`src/rtl/race_timer.sv`:
```
// race_timer: race clock stage fed by the 1 Hz divider output.
// Synchronises the tick, runs the pre-race countdown, counts elapsed time
// as binary seconds plus BCD mm:ss, and freezes on finish, timeout or abort.
// Optional best-lap tracking is compiled in with `define RACE_TIMER_LAP_EN.
module race_timer #(
    parameter int COUNTDOWN_SEC  = 3,
    parameter int TIME_LIMIT_SEC = 0
) (
    input  logic        clk,
    input  logic        rst_n,
    input  logic        tick_1hz,
    input  logic        start,
    input  logic        finish,
    input  logic        abort,
`ifdef RACE_TIMER_LAP_EN
    input  logic        lap,
`endif
    output logic [1:0]  state,
    output logic [1:0]  countdown,
    output logic        go,
    output logic        timeout,
    output logic [3:0]  min_tens,
    output logic [3:0]  min_ones,
    output logic [3:0]  sec_tens,
    output logic [3:0]  sec_ones,
    output logic [12:0] elapsed
`ifdef RACE_TIMER_LAP_EN
    ,
    output logic [12:0] best_lap,
    output logic        lap_valid
`endif
);

    typedef enum logic [1:0] {
        S_IDLE  = 2'd0,
        S_CDOWN = 2'd1,
        S_RACE  = 2'd2,
        S_FIN   = 2'd3
    } state_t;

    localparam logic [1:0]  CD_INIT = 2'(COUNTDOWN_SEC);
    localparam logic [12:0] LIMIT   = 13'(TIME_LIMIT_SEC);
    localparam logic [12:0] MAX_SEC = 13'd5999;

    // One-second increment of packed BCD {min_tens, min_ones, sec_tens, sec_ones}
    function automatic logic [15:0] bcd_inc(input logic [15:0] b);
        logic [3:0] mt, mo, st, so;
        {mt, mo, st, so} = b;
        if (so == 4'd9) begin
            so = 4'd0;
            if (st == 4'd5) begin
                st = 4'd0;
                if (mo == 4'd9) begin
                    mo = 4'd0;
                    mt = mt + 4'd1;
                end else begin
                    mo = mo + 4'd1;
                end
            end else begin
                st = st + 4'd1;
            end
        end else begin
            so = so + 4'd1;
        end
        return {mt, mo, st, so};
    endfunction

    logic        s1, s2, s3;
    logic        tick_evt;
    state_t      state_q, state_d;
    logic [1:0]  cd_q, cd_d;
    logic        go_q, go_d;
    logic        to_q, to_d;
    logic [15:0] bcd_q, bcd_d;
    logic [12:0] el_q, el_d;
    logic        do_start;

    // Two-flop synchroniser plus edge register for the asynchronous tick
    always_ff @(posedge clk) begin
        if (!rst_n) begin
            s1 <= 1'b0;
            s2 <= 1'b0;
            s3 <= 1'b0;
        end else begin
            s1 <= tick_1hz;
            s2 <= s1;
            s3 <= s2;
        end
    end

    assign tick_evt = s2 & ~s3;

    // State and time registers
    always_ff @(posedge clk) begin
        if (!rst_n) begin
            state_q <= S_IDLE;
            cd_q    <= 2'd0;
            go_q    <= 1'b0;
            to_q    <= 1'b0;
            bcd_q   <= 16'd0;
            el_q    <= 13'd0;
        end else begin
            state_q <= state_d;
            cd_q    <= cd_d;
            go_q    <= go_d;
            to_q    <= to_d;
            bcd_q   <= bcd_d;
            el_q    <= el_d;
        end
    end

    // Next state: abort beats finish beats tick beats start
    always_comb begin
        state_d  = state_q;
        cd_d     = cd_q;
        go_d     = 1'b0;
        to_d     = to_q;
        bcd_d    = bcd_q;
        el_d     = el_q;
        do_start = 1'b0;
        if (abort) begin
            state_d = S_IDLE;
            cd_d    = 2'd0;
            to_d    = 1'b0;
            bcd_d   = 16'd0;
            el_d    = 13'd0;
        end else begin
            case (state_q)
                S_IDLE: do_start = start;
                S_CDOWN: begin
                    if (tick_evt) begin
                        if (cd_q == 2'd1) begin
                            cd_d    = 2'd0;
                            state_d = S_RACE;
                            go_d    = 1'b1;
                        end else if (cd_q != 2'd0) begin
                            cd_d = cd_q - 2'd1;
                        end
                    end
                end
                S_RACE: begin
                    if (finish) begin
                        // A tick landing with finish is deliberately dropped
                        state_d = S_FIN;
                        to_d    = 1'b0;
                    end else if (tick_evt && el_q != MAX_SEC) begin
                        el_d  = el_q + 13'd1;
                        bcd_d = bcd_inc(bcd_q);
                        if (LIMIT != 13'd0 && (el_q + 13'd1) == LIMIT) begin
                            state_d = S_FIN;
                            to_d    = 1'b1;
                        end
                    end
                end
                S_FIN: begin
                    if (start) begin
                        bcd_d    = 16'd0;
                        el_d     = 13'd0;
                        to_d     = 1'b0;
                        do_start = 1'b1;
                    end
                end
                default: ;
            endcase
            if (do_start) begin
                if (CD_INIT != 2'd0) begin
                    state_d = S_CDOWN;
                    cd_d    = CD_INIT;
                end else begin
                    state_d = S_RACE;
                    go_d    = 1'b1;
                end
            end
        end
    end

`ifdef RACE_TIMER_LAP_EN
    logic [12:0] lap_start_q, lap_start_d;
    logic [12:0] best_q, best_d;
    logic        lv_q, lv_d;
    logic [12:0] lap_time;

    // Lap registers; best lap survives abort and is cleared only by reset
    always_ff @(posedge clk) begin
        if (!rst_n) begin
            lap_start_q <= 13'd0;
            best_q      <= 13'h1FFF;
            lv_q        <= 1'b0;
        end else begin
            lap_start_q <= lap_start_d;
            best_q      <= best_d;
            lv_q        <= lv_d;
        end
    end

    // Lap timing: a lap or finish closes the current lap; zero-length laps are ignored
    always_comb begin
        lap_start_d = lap_start_q;
        best_d      = best_q;
        lv_d        = lv_q;
        lap_time    = el_q - lap_start_q;
        if (go_d) begin
            lap_start_d = 13'd0;
        end else if (!abort && state_q == S_RACE && (lap || finish) && lap_time != 13'd0) begin
            if (lap_time < best_q) begin
                best_d = lap_time;
                lv_d   = 1'b1;
            end
            lap_start_d = el_q;
        end
    end
`endif

    // Output mapping from registered state
    always_comb begin
        state     = state_q;
        countdown = cd_q;
        go        = go_q;
        timeout   = to_q;
        {min_tens, min_ones, sec_tens, sec_ones} = bcd_q;
        elapsed   = el_q;
`ifdef RACE_TIMER_LAP_EN
        best_lap  = best_q;
        lap_valid = lv_q;
`endif
    end

endmodule

```
`config.mk`:
```
export PLATFORM = asap7
export DESIGN_NAME = race_timer
export DESIGN_NICKNAME = d
export VERILOG_FILES = /design/src/rtl/race_timer.sv
export SDC_FILE = /design/constraint.sdc
export NUM_CORES = 1
export LEC_CHECK = 0
export ABC_AREA = 1
export BUFFER_PORTS_ARGS = -buffer_cell BUFx2_ASAP7_75t_R
export CAP_MARGIN = 20
export CORE_UTILIZATION = 24
export CORNER = TC
export DETAILED_ROUTE_END_ITERATION = 16
export PLACE_DENSITY = 0.5
export REMOVE_ABC_BUFFERS = 1
export SLEW_MARGIN = 20
export SYNTH_ARGS = -nofsm -noshare
export SYNTH_HDL_FRONTEND = slang
export SYNTH_SLANG_ARGS = --single-unit
```
`constraint.sdc`:
```
# times in ps, capacitances in fF
create_clock -name clk -period 313 [get_ports clk]
set_clock_uncertainty 10 [all_clocks]
set_input_delay 0 -clock clk [delete_from_list [all_inputs] [get_ports clk]]
set_output_delay 0 -clock clk [all_outputs]
set_load 10 [all_outputs]
```
==> qor.txt, run 1 <==
router iterations before antenna repair -> 2
Die ar. -> 191.3 um^2
input/output buffers -> 39
initial core utilization -> 0.2458
H-tree depth -> 2
post-CTS sizing -> 0
Register Area -> 10.79 um^2
Layout Cells excl Fill -> 441
Seq/Total Area, Yosys -> 0.3212
Final ANT Viol Nets -> 0
M4 routed WL -> 48 um
Critical Path Sink Type -> flop
Rel. slew slack -> 0.7042
Top Metal Used -> M5
RSZ-0062 raised after global routing -> false
Post-Place Cells -> 424
Placer Congestion -> 0.5087
internal power -> 0.1887 mW
Synth Instances -> 292
post-detailed-route via-to-cell ratio -> 5.601
complex-gate fraction of the synthesized area -> 0.2148
multi-input logic area -> 19.81 um^2
initial drt markers -> 29
# diodes -> 0
vias post-DR -> 2470
Placement Rows -> 43
pin count of the biggest net entering global routing -> 21
sequential power share -> 0.573
Tmin final -> 292.7 ps
Area Growth Syn to Fin -> 22.48%
IO Count -> 41
total track usage -> 0.04776
Pwr Density -> 5986 mW/mm^2
Logic pwr share -> 0.067
Crit Path Max Fanout -> 8
DRC viols -> 0
Seq cells post-synth -> 37
post-synth cell types -> 24
DP Wirelength -> 552.8 um
die width -> 13.83 um
Core Area -> 136.7 um^2
fin crit share -> 0.9352
status -> finished clean
clk sinks -> 37
Routed WL -> 706 um
die height -> 13.83 um
CP Class -> reg -> reg
hold crit path type -> in -> reg
crit start category -> flop
post-synthesis instance area -> 33.59 um^2
maxcap violations -> 0
fill count -> 729
Worst Max-Slew Pin Slew -> 94.66 ps
Root Buffer -> BUFx4
post-layout worst setup margin -> 20.30 ps
Switch Pwr -> 0.05756 mW
wire length on M3 -> 331 um
clock latency at the later pin of the worst-skew pair -> 56 ps
Simple-Gate Fraction of Synth Area -> 0.3464
Max Fclk -> 3416 MHz
post-synthesis xor/xnor area fraction -> 0.02865
Clock Pin Slew Worst Setup and Hold Paths -> 22 ps
Crit path required time -> 345 ps
most common library cell in the layout ignoring fill and taps -> BUFx2
CTS buffer count -> 5
number of buffers on the longest clock path -> 2
worst vdd ir -> 1913 uV
Clock power frac -> 0.360
combinational family with the most area after synthesis -> simple AND/OR/NAND/NOR gates
TritonCTS clock tree -> built
first-pass GRT wire length -> 1168 um
Fin. Hold Viols -> 0
DR WL/cell -> 1.601 um
fraction of layout cells with a size suffix above 1 -> 0.3014
Mean Syn Cell Area -> 0.1150 um^2
Warnings, synthesis -> 1
nets -> 362
Setup violations, final -> 0
total leakage power -> 38.75 nW
switch share -> 0.2337
gr ovfl total -> 0
pre-CTS setup slack -> 19.05 ps
Final Max Slew Viols -> 0
M2 wire length -> 302 um
critical path arrival -> 325 ps
number of global-route vias before repair -> 2479
Adder-Cell Fraction of Synth Area -> 0
most frequent cells in the layout -> BUFx2 (50), INVx1 (48), NAND2x1 (38)
## sequential cells by signal, summed over array words and instances, names as in the netlist
| signal | count |
|---|---|
| s3 | 1 |
| bcd_q | 16 |
| elapsed | 13 |
| s1 | 1 |
| state | 2 |
| go | 1 |
| s2 | 1 |
| countdown | 2 |
## worst max-delay path: stages (launching register included)
cell	delay, ps
DFFHQNx1	69
INVx3	19
NOR2x1	20
NAND3x1	28
AOI21x1	21
BUFx3	27
OAI21x1	47
OAI21x1	21
AOI21x1	13
## repair_timing
| action | CTS | global route |
|---|---|---|
| setup buffers | 0 | 0 |
| hold buffers | 11 | 0 |
| setup endpoints to repair | 0 | 0 |
| endpoints found under the hold margin | 11 | 0 |
## kinds of logic (layout without fill, tap and decap cells)
group                  after synthesis  after routing
AO/OA/AOI/OAI                       67             67
XOR/XNOR                             6              6
buffers and inverters               60            123
flip-flops                          37             37
other                                1              1
AND/OR/NAND/NOR                    121            121
## per-stage QoR
stage                       util  power (mW)  hold WS [ps]  cell area (um^2)  setup TNS [ps]
after floorplan                -      0.1576        -3.954             33.14          -138.0
after global placement    0.2900      0.1615         12.99             39.63               0
after detailed placement  0.2900      0.1615         13.35             39.63               0
after CTS                 0.3010      0.2485        0.1471             41.14               0
after global routing      0.3010      0.2545        0.5394             41.14               0
final                     0.3010      0.2463         1.276             41.14               0
## power by group through the flow
stage | Combinational, mW | Clock [mW] | Sequential, mW
after detailed placement | 0.0145 | 0 | 0.147
after global placement | 0.0145 | 0 | 0.147
after floorplan | 0.0108 | 0 | 0.147
after CTS | 0.0168 | 0.0906 | 0.141
final | 0.0165 | 0.0887 | 0.141
after global routing | 0.0175 | 0.0960 | 0.141
## final timing paths
check        startpoint         to  slack, ps  cells past startpoint
min reg2reg          s1         s2         38                      1
max reg2reg    state[0]  bcd_q[15]         20                      8
min            tick_1hz         s1          1                      5
max            state[0]  bcd_q[15]         20                      8
## cell type report
class,instances,area share
clock buffer,6,0.01736
tap,86,0.06095
sequential,37,0.2622
multi-input combinational,194,0.4816
tie,1,0.001063
timing repair buffer,63,0.1162
inverter,54,0.06060
## Yosys cell counts
master,count,area share
AND2x2,6,0.016
AND3x1,10,0.026
AND4x1,3,0.0091
AO21x1,13,0.034
AOI21x1,27,0.094
BUFx2,5,0.011
BUFx3,1,0.0026
DFFHQNx1,37,0.32
INVx1,48,0.063
INVx2,3,0.0052
INVx3,3,0.0065
NAND2x1,38,0.099
NAND2x2,1,0.0043
NAND3x1,10,0.048
NOR2x1,37,0.096
NOR2x2,3,0.013
OA211x2,1,0.0035
OA21x2,15,0.046
OAI21x1,11,0.038
OR3x1,10,0.026
OR4x1,3,0.0091
TIELOx1,1,0.0013
XNOR2x2,1,0.0048
XOR2x2,5,0.024
## routing by layer
| layer | global-route usage | vias to the layer above |
|---|---|---|
| M1 | - | 1049 |
| M2 | 0.1056 | 1310 |
| M3 | 0.09345 | 81 |
| M4 | 0.02061 | 30 |
| M5 | 0.01334 | 0 |
| M6 | 0 | 0 |
| M7 | 0 | - |
No activity file was read; power rests on OpenSTA's default activity.
==> run 2: changes to the inputs <==
--- a/config.mk
+++ b/config.mk
@@ -11,7 +11,6 @@
 export CORE_UTILIZATION = 24
 export CORNER = TC
 export DETAILED_ROUTE_END_ITERATION = 16
-export PLACE_DENSITY = 0.5
 export REMOVE_ABC_BUFFERS = 1
 export SLEW_MARGIN = 20
 export SYNTH_ARGS = -nofsm -noshare
==> run 2 against run 1 <==
Critical path depth did not move; largest cell class unchanged; largest power group unchanged; hold slack improved by 0.26 ps; critical endpoint is now elapsed[8]; routed wire length decreased by 0.28%; sequential share of layout area decreased by 0.12 points; highest routed layer unchanged.
==> qor.txt, run 2 (synthesis results as in run 1) <==
maxcap violations -> 0 (unchanged)
initial drt markers -> 43 (was 29)
number of buffers on the longest clock path -> 2 (unchanged)
Core Util, Final -> 0.3024 (was 0.3010)
Critical path buffers and inverters -> 1 (was 2)
Pwr Density -> 6124 mW/mm^2 (was 5986 mW/mm^2)
Routed WL -> 704 um (was 706 um)
Crit path required time -> 349 ps (was 345 ps)
CTS buffer count -> 5 (unchanged)
post-layout worst setup margin -> 20.35 ps (was 20.30 ps)
Final ANT Viol Nets -> 0 (unchanged)
router iterations before antenna repair -> 2 (unchanged)
most frequent CP cell -> NAND2x1
input/output buffers -> 39 (unchanged)
status -> finished clean (unchanged)
DP Wirelength -> 557.2 um (was 552.8 um)
worst path cell trace -> NOR2x2 > NAND2x2 > NOR2x1 > NAND2x1 > INVx1 > NAND2x1 > AND3x1 > OA21x2 (was INVx3 > NOR2x1 > NAND3x1 > AOI21x1 > BUFx3 > OAI21x1 > OAI21x1 > AOI21x1)
CP max-delay cell -> DFFHQNx1 (unchanged)
Tmin final -> 292.6 ps (was 292.7 ps)
fill count -> 648 (was 729)
total leakage power -> 39.02 nW (was 38.75 nW)
TritonCTS clock tree -> built (unchanged)
Register Area -> 10.79 um^2 (unchanged)
number of global-route vias before repair -> 2411 (was 2479)
Root Buffer -> BUFx4 (unchanged)
RSZ-0062 raised after global routing -> false (unchanged)
Clock Pin Slew Worst Setup and Hold Paths -> 24 ps (was 22 ps)
worst vdd ir -> 1776 uV (was 1913 uV)
post-CTS sizing -> 0 (unchanged)
total track usage -> 0.04546 (was 0.04776)
max reg flops -> 16 (unchanged)
Max Fclk -> 3417 MHz (was 3416 MHz)
Biggest register -> bcd_q (unchanged)
CP delay by family, top -> simple AND/OR/NAND/NOR gates (was compound AO/OA/AOI/OAI gates)
Placed Area -> 39.45 um^2 (was 39.63 um^2)
Switch Pwr -> 0.06184 mW (was 0.05756 mW)
Placer Congestion -> 0.5324 (was 0.5087)
vias post-DR -> 2544 (was 2470)
internal power -> 0.1913 mW (was 0.1887 mW)
most frequent cells in the layout -> BUFx2 (51), INVx1 (48), NAND2x1 (38) (was BUFx2 (50), INVx1 (48), NAND2x1 (38))
Die ar. -> 191.3 um^2 (unchanged)
Crit Path Max Fanout -> 5 (was 8)
design area -> 41.33 um^2 (was 41.14 um^2)
pin count of the biggest net entering global routing -> 21 (unchanged)
clk sinks -> 37 (unchanged)
gr ovfl total -> 0 (unchanged)
Final Max Slew Viols -> 0 (unchanged)
wire length on M3 -> 343 um (was 331 um)
Fin. Hold Viols -> 0 (unchanged)
IO Count -> 41 (unchanged)
M2 wire length -> 293 um (was 302 um)
multi-input logic area -> 19.81 um^2 (unchanged)
Core Area -> 136.7 um^2 (unchanged)
fraction of layout cells with a size suffix above 1 -> 0.3053 (was 0.3014)
# diodes -> 0 (unchanged)
crit start category -> flop (unchanged)
post-detailed-route via-to-cell ratio -> 5.743 (was 5.601)
Rel. slew slack -> 0.7180 (was 0.7042)
total power -> 0.2531 mW (was 0.2463 mW)
fin crit share -> 0.9350 (was 0.9352)
M4 routed WL -> 48 um (unchanged)
critical path arrival -> 328 ps (was 325 ps)
hold crit path type -> in -> reg (unchanged)
Logic pwr share -> 0.066 (was 0.067)
pre-CTS setup slack -> 15.24 ps (was 19.05 ps)
sequential power share -> 0.557 (was 0.573)
die width -> 13.83 um (unchanged)
most common library cell in the layout ignoring fill and taps -> BUFx2 (unchanged)
Setup violations, final -> 0 (unchanged)
Worst path max stage delay -> 71 ps (was 69 ps)
clock latency at the later pin of the worst-skew pair -> 56 ps (about the same)
nets -> 362 (unchanged)
H-tree depth -> 2 (unchanged)
Worst Max-Slew Pin Slew -> 90.25 ps (was 94.66 ps)
Area Growth Syn to Fin -> 23.05% (was 22.48%)
Placement Rows -> 43 (unchanged)
CP Class -> reg -> reg (unchanged)
first-pass GRT wire length -> 1128 um (was 1168 um)
die height -> 13.83 um (unchanged)
switch share -> 0.2443 (was 0.2337)
Clock power frac -> 0.377 (was 0.360)
DRC viols -> 0 (unchanged)
initial core utilization -> 0.2458 (unchanged)
DR WL/cell -> 1.589 um (was 1.601 um)
Critical Path Sink Type -> flop (unchanged)
[run 2: changes by cell type in the layout (fill, tap and decap cells not counted)]
cell | before | now
BUFx3 | 13 | 11
BUFx2 | 50 | 51
INVx3 | 3 | 5
BUFx6f | 0 | 1
[run 2: cell type report]
class,count,area share
Tap cell,86,0.06067
Sequential cell,37,0.2610
Tie cell,1,0.001058
Clock buffer,6,0.01728
Inverter,54,0.06032
Timing Repair Buffer,63,0.1168
Multi-Input combinational cell,194,0.4794
Clock inverter,2,0.003527
[run 2: repair_timing]
item	in CTS	in global routing
endpoints found under the hold margin	11	0
setup endpoints to repair	0	1
hold buffers	12	0
setup buffers	0	1
[run 2: layer usage]
layer | global-route usage | up-vias | part of all wire
M5 | 0.01205 | 0 | 0.026
M7 | 0 | - | 0
M4 | 0.01608 | 26 | 0.068
M1 | - | 1051 | -
M6 | 0 | 0 | 0
M2 | 0.1028 | 1370 | 0.42
M3 | 0.09012 | 97 | 0.49
[run 2: power by group through the flow]
stage | combinational [mW] | sequential [mW] | clock [mW]
5_1_grt | 0.0176 | 0.141 | 0.102
4_1_cts | 0.0168 | 0.141 | 0.0977
2_1_floorplan | 0.0108 | 0.147 | 0
6_report | 0.0167 | 0.141 | 0.0955
3_3_place_gp | 0.0143 | 0.147 | 0
3_5_place_dp | 0.0144 | 0.147 | 0
[run 2: metrics by stage]
step	TNS, ps	cells	hold slack, ps
floorplan	-138.0	286	-3.954
global placement	0	422	12.91
detailed placement	0	422	13.22
CTS	0	442	0.2968
global route	0	443	1.719
finish	0	443	1.541
[run 2: final timing paths]
check	startpoint	end	slack, ps	depth (start not counted)
worst min-delay path	abort	elapsed[3]	2	5
worst max-delay path	elapsed[1]	elapsed[8]	20	8
worst max register to register	elapsed[1]	elapsed[8]	20	8
worst min register to register	s1	s2	39	1
[run 2: tightest hold or removal path: cells and delay by family]
kind,cells,cell delay (ps)
and+or+nand+nor,1,11
AOI/OAI and AO/OA,1,19
buffers and inverters,3,53
==> run 3: changes to the inputs <==
--- a/config.mk
+++ b/config.mk
@@ -6,11 +6,11 @@
 export NUM_CORES = 1
 export LEC_CHECK = 0
 export ABC_AREA = 1
-export BUFFER_PORTS_ARGS = -buffer_cell BUFx2_ASAP7_75t_R
 export CAP_MARGIN = 20
 export CORE_UTILIZATION = 24
 export CORNER = TC
 export DETAILED_ROUTE_END_ITERATION = 16
+export DONT_BUFFER_PORTS = 1
 export REMOVE_ABC_BUFFERS = 1
 export SLEW_MARGIN = 20
 export SYNTH_ARGS = -nofsm -noshare
==> run 3 against run 2 <==
Design area down 0.63%; worst setup slack worse by 7.9 ps; routed wire length up 1.8%; register-to-register slack worse by 8 ps; critical path depth unchanged; non-clock buffer count down 6; critical endpoint is now elapsed[5]; highest routed layer unchanged; combinational power about the same.
==> qor.txt, run 3 (synthesis results as in run 1) <==
total power -> 0.2457 mW (was 0.2531 mW)
Pwr Density -> 5983 mW/mm^2 (was 6124 mW/mm^2)
status -> finished clean (unchanged)
Area Growth Syn to Fin -> 22.27% (was 23.05%)
Crit path required time -> 346 ps (was 349 ps)
max reg flops -> 16 (unchanged)
fraction of layout cells with a size suffix above 1 -> 0.2894 (was 0.3053)
Worst Max-Slew Pin Slew -> 110.6 ps (was 90.25 ps)
clk sinks -> 37 (unchanged)
Final Max Slew Viols -> 0 (unchanged)
number of global-route vias before repair -> 2345 (was 2411)
input/output buffers -> 0 (was 39)
Hold Crit Depth -> 4 (was 5)
first-pass GRT wire length -> 1121 um (was 1128 um)
pin count of the biggest net entering global routing -> 21 (unchanged)
switch share -> 0.2308 (was 0.2443)
fin crit share -> 0.9601 (was 0.9350)
total leakage power -> 39.60 nW (was 39.02 nW)
gr ovfl total -> 0 (unchanged)
Switch Pwr -> 0.05670 mW (was 0.06184 mW)
most frequent cells in the layout -> INVx1 (48), NAND2x1 (38), BUFx3 (38) (was BUFx2 (51), INVx1 (48), NAND2x1 (38))
clock latency at the later pin of the worst-skew pair -> 56 ps (about the same)
total track usage -> 0.04622 (was 0.04546)
Setup TNS Final -> 0 ps (unchanged)
Fin. Hold Viols -> 0 (unchanged)
Core Area -> 136.7 um^2 (unchanged)
Placement Rows -> 43 (unchanged)
initial core utilization -> 0.2458 (unchanged)
H-tree depth -> 2 (unchanged)
RSZ-0062 raised after global routing -> false (unchanged)
hold crit path type -> in -> reg (unchanged)
Max Fclk -> 3328 MHz (was 3417 MHz)
most common library cell in the layout ignoring fill and taps -> INVx1 (was BUFx2)
Placer Congestion -> 0.5264 (was 0.5324)
Final ANT Viol Nets -> 0 (unchanged)
CP max-delay cell -> DFFHQNx1 (unchanged)
maxcap violations -> 0 (unchanged)
worst vdd ir -> 2086 uV (was 1776 uV)
Logic pwr share -> 0.069 (was 0.066)
Worst path max stage delay -> 70 ps (was 71 ps)
vias post-DR -> 2485 (was 2544)
critical path arrival -> 333 ps (was 328 ps)
# diodes -> 0 (unchanged)
cts-stage hold buffer count -> 19 (was 12)
initial drt markers -> 42 (was 43)
sequential power share -> 0.575 (was 0.557)
postcts setup bufs -> 0 (unchanged)
Clock power frac -> 0.356 (was 0.377)
number of buffers on the longest clock path -> 2 (unchanged)
crit start category -> flop (unchanged)
DP Wirelength -> 558.6 um (was 557.2 um)
Placed Area -> 38.97 um^2 (was 39.45 um^2)
Biggest register -> bcd_q (unchanged)
post-detailed-route via-to-cell ratio -> 5.713 (was 5.743)
die height -> 13.83 um (unchanged)
TritonCTS clock tree -> built (unchanged)
Rel. slew slack -> 0.6544 (was 0.7180)
FF-to-FF path depth -> 8 (unchanged)
IO Count -> 41 (unchanged)
nets -> 356 (was 362)
design area -> 41.07 um^2 (was 41.33 um^2)
Routed WL -> 717 um (was 704 um)
router iterations before antenna repair -> 4 (was 2)
CP Class -> reg -> reg (unchanged)
Critical Path Sink Type -> flop (unchanged)
worst path cell trace -> NOR2x2 > NAND2x2 > NOR2x1 > AOI21x1 > NOR2x2 > BUFx3 > OR3x1 > AOI21x1 (was NOR2x2 > NAND2x2 > NOR2x1 > NAND2x1 > INVx1 > NAND2x1 > AND3x1 > OA21x2)
post-CTS sizing -> 0 (unchanged)
DRC viols -> 0 (unchanged)
die width -> 13.83 um (unchanged)
Die ar. -> 191.3 um^2 (unchanged)
Setup violations, final -> 0 (unchanged)
Clock Pin Slew Worst Setup and Hold Paths -> 20 ps (was 24 ps)
Tmin final -> 300.5 ps (was 292.6 ps)
internal power -> 0.1890 mW (was 0.1913 mW)
Root Buffer -> BUFx4 (unchanged)
CTS buffer count -> 5 (unchanged)
Crit Path Max Fanout -> 11 (was 5)
DR WL/cell -> 1.648 um (was 1.589 um)
==> run 3: changes by cell type in the layout (fill, tap and decap cells not counted) <==
| cell | previous run | this run |
|---|---|---|
| BUFx6f | 1 | 0 |
| BUFx2 | 51 | 19 |
| INVx3 | 5 | 3 |
| BUFx3 | 11 | 38 |
==> run 3: layer usage <==
metal | GRT usage | wire, um
M2 | 0.09461 | 267
M3 | 0.08789 | 324
M4 | 0.03319 | 107
M5 | 0.01119 | 18
M6 | 0 | 0
M7 | 0 | 0
==> run 3: worst paths after layout <==
path                            startpoint         end  slack (ps)
worst max-delay path            elapsed[1]  elapsed[5]          12
worst min-delay path                 start    state[0]           3
worst max register to register  elapsed[1]  elapsed[5]          12
worst min register to register          s1          s2          42
==> run 3: power by group through the flow <==
stage               clock, mW  sequential, mW  combinational (mW)
finish                 0.0876           0.141              0.0170
global route           0.0935           0.141              0.0176
CTS                    0.0895           0.141              0.0169
detailed placement          0           0.147              0.0128
global placement            0           0.147              0.0127
floorplan                   0           0.147              0.0108
==> run 3: worst max-delay path, delay by kind of cell, from the launching register on <==
family                 cells  cell delay, ps
AND/OR/NAND/NOR            5             131
flip-flops                 1              70
buffers and inverters      1              41
AO/OA/AOI/OAI              2              34
==> run 3: through the flow <==
| step | cells | utilization | setup WS, ps | hold slack, ps |
|---|---|---|---|---|
| after detailed placement | 410 | 0.2852 | 13.58 | -3.733 |
| after CTS | 435 | 0.3005 | 13.66 | 0.6608 |
| final | 435 | 0.3005 | 12.50 | 2.943 |
| after floorplan | 286 | - | -19.65 | -3.954 |
| after global placement | 410 | 0.2852 | 16.78 | -3.797 |
| after global routing | 435 | 0.3005 | 1.992 | 0.02385 |
==> run 3: layout make-up <==
cell class	instances	area, um^2
clock buffer	6	0.7144
timing repair buffer	57	4.709
fill	655	95.60
inverter	54	2.493
multi-input combinational	194	19.81
tap	86	2.508
sequential	37	10.79
tie	1	0.04374
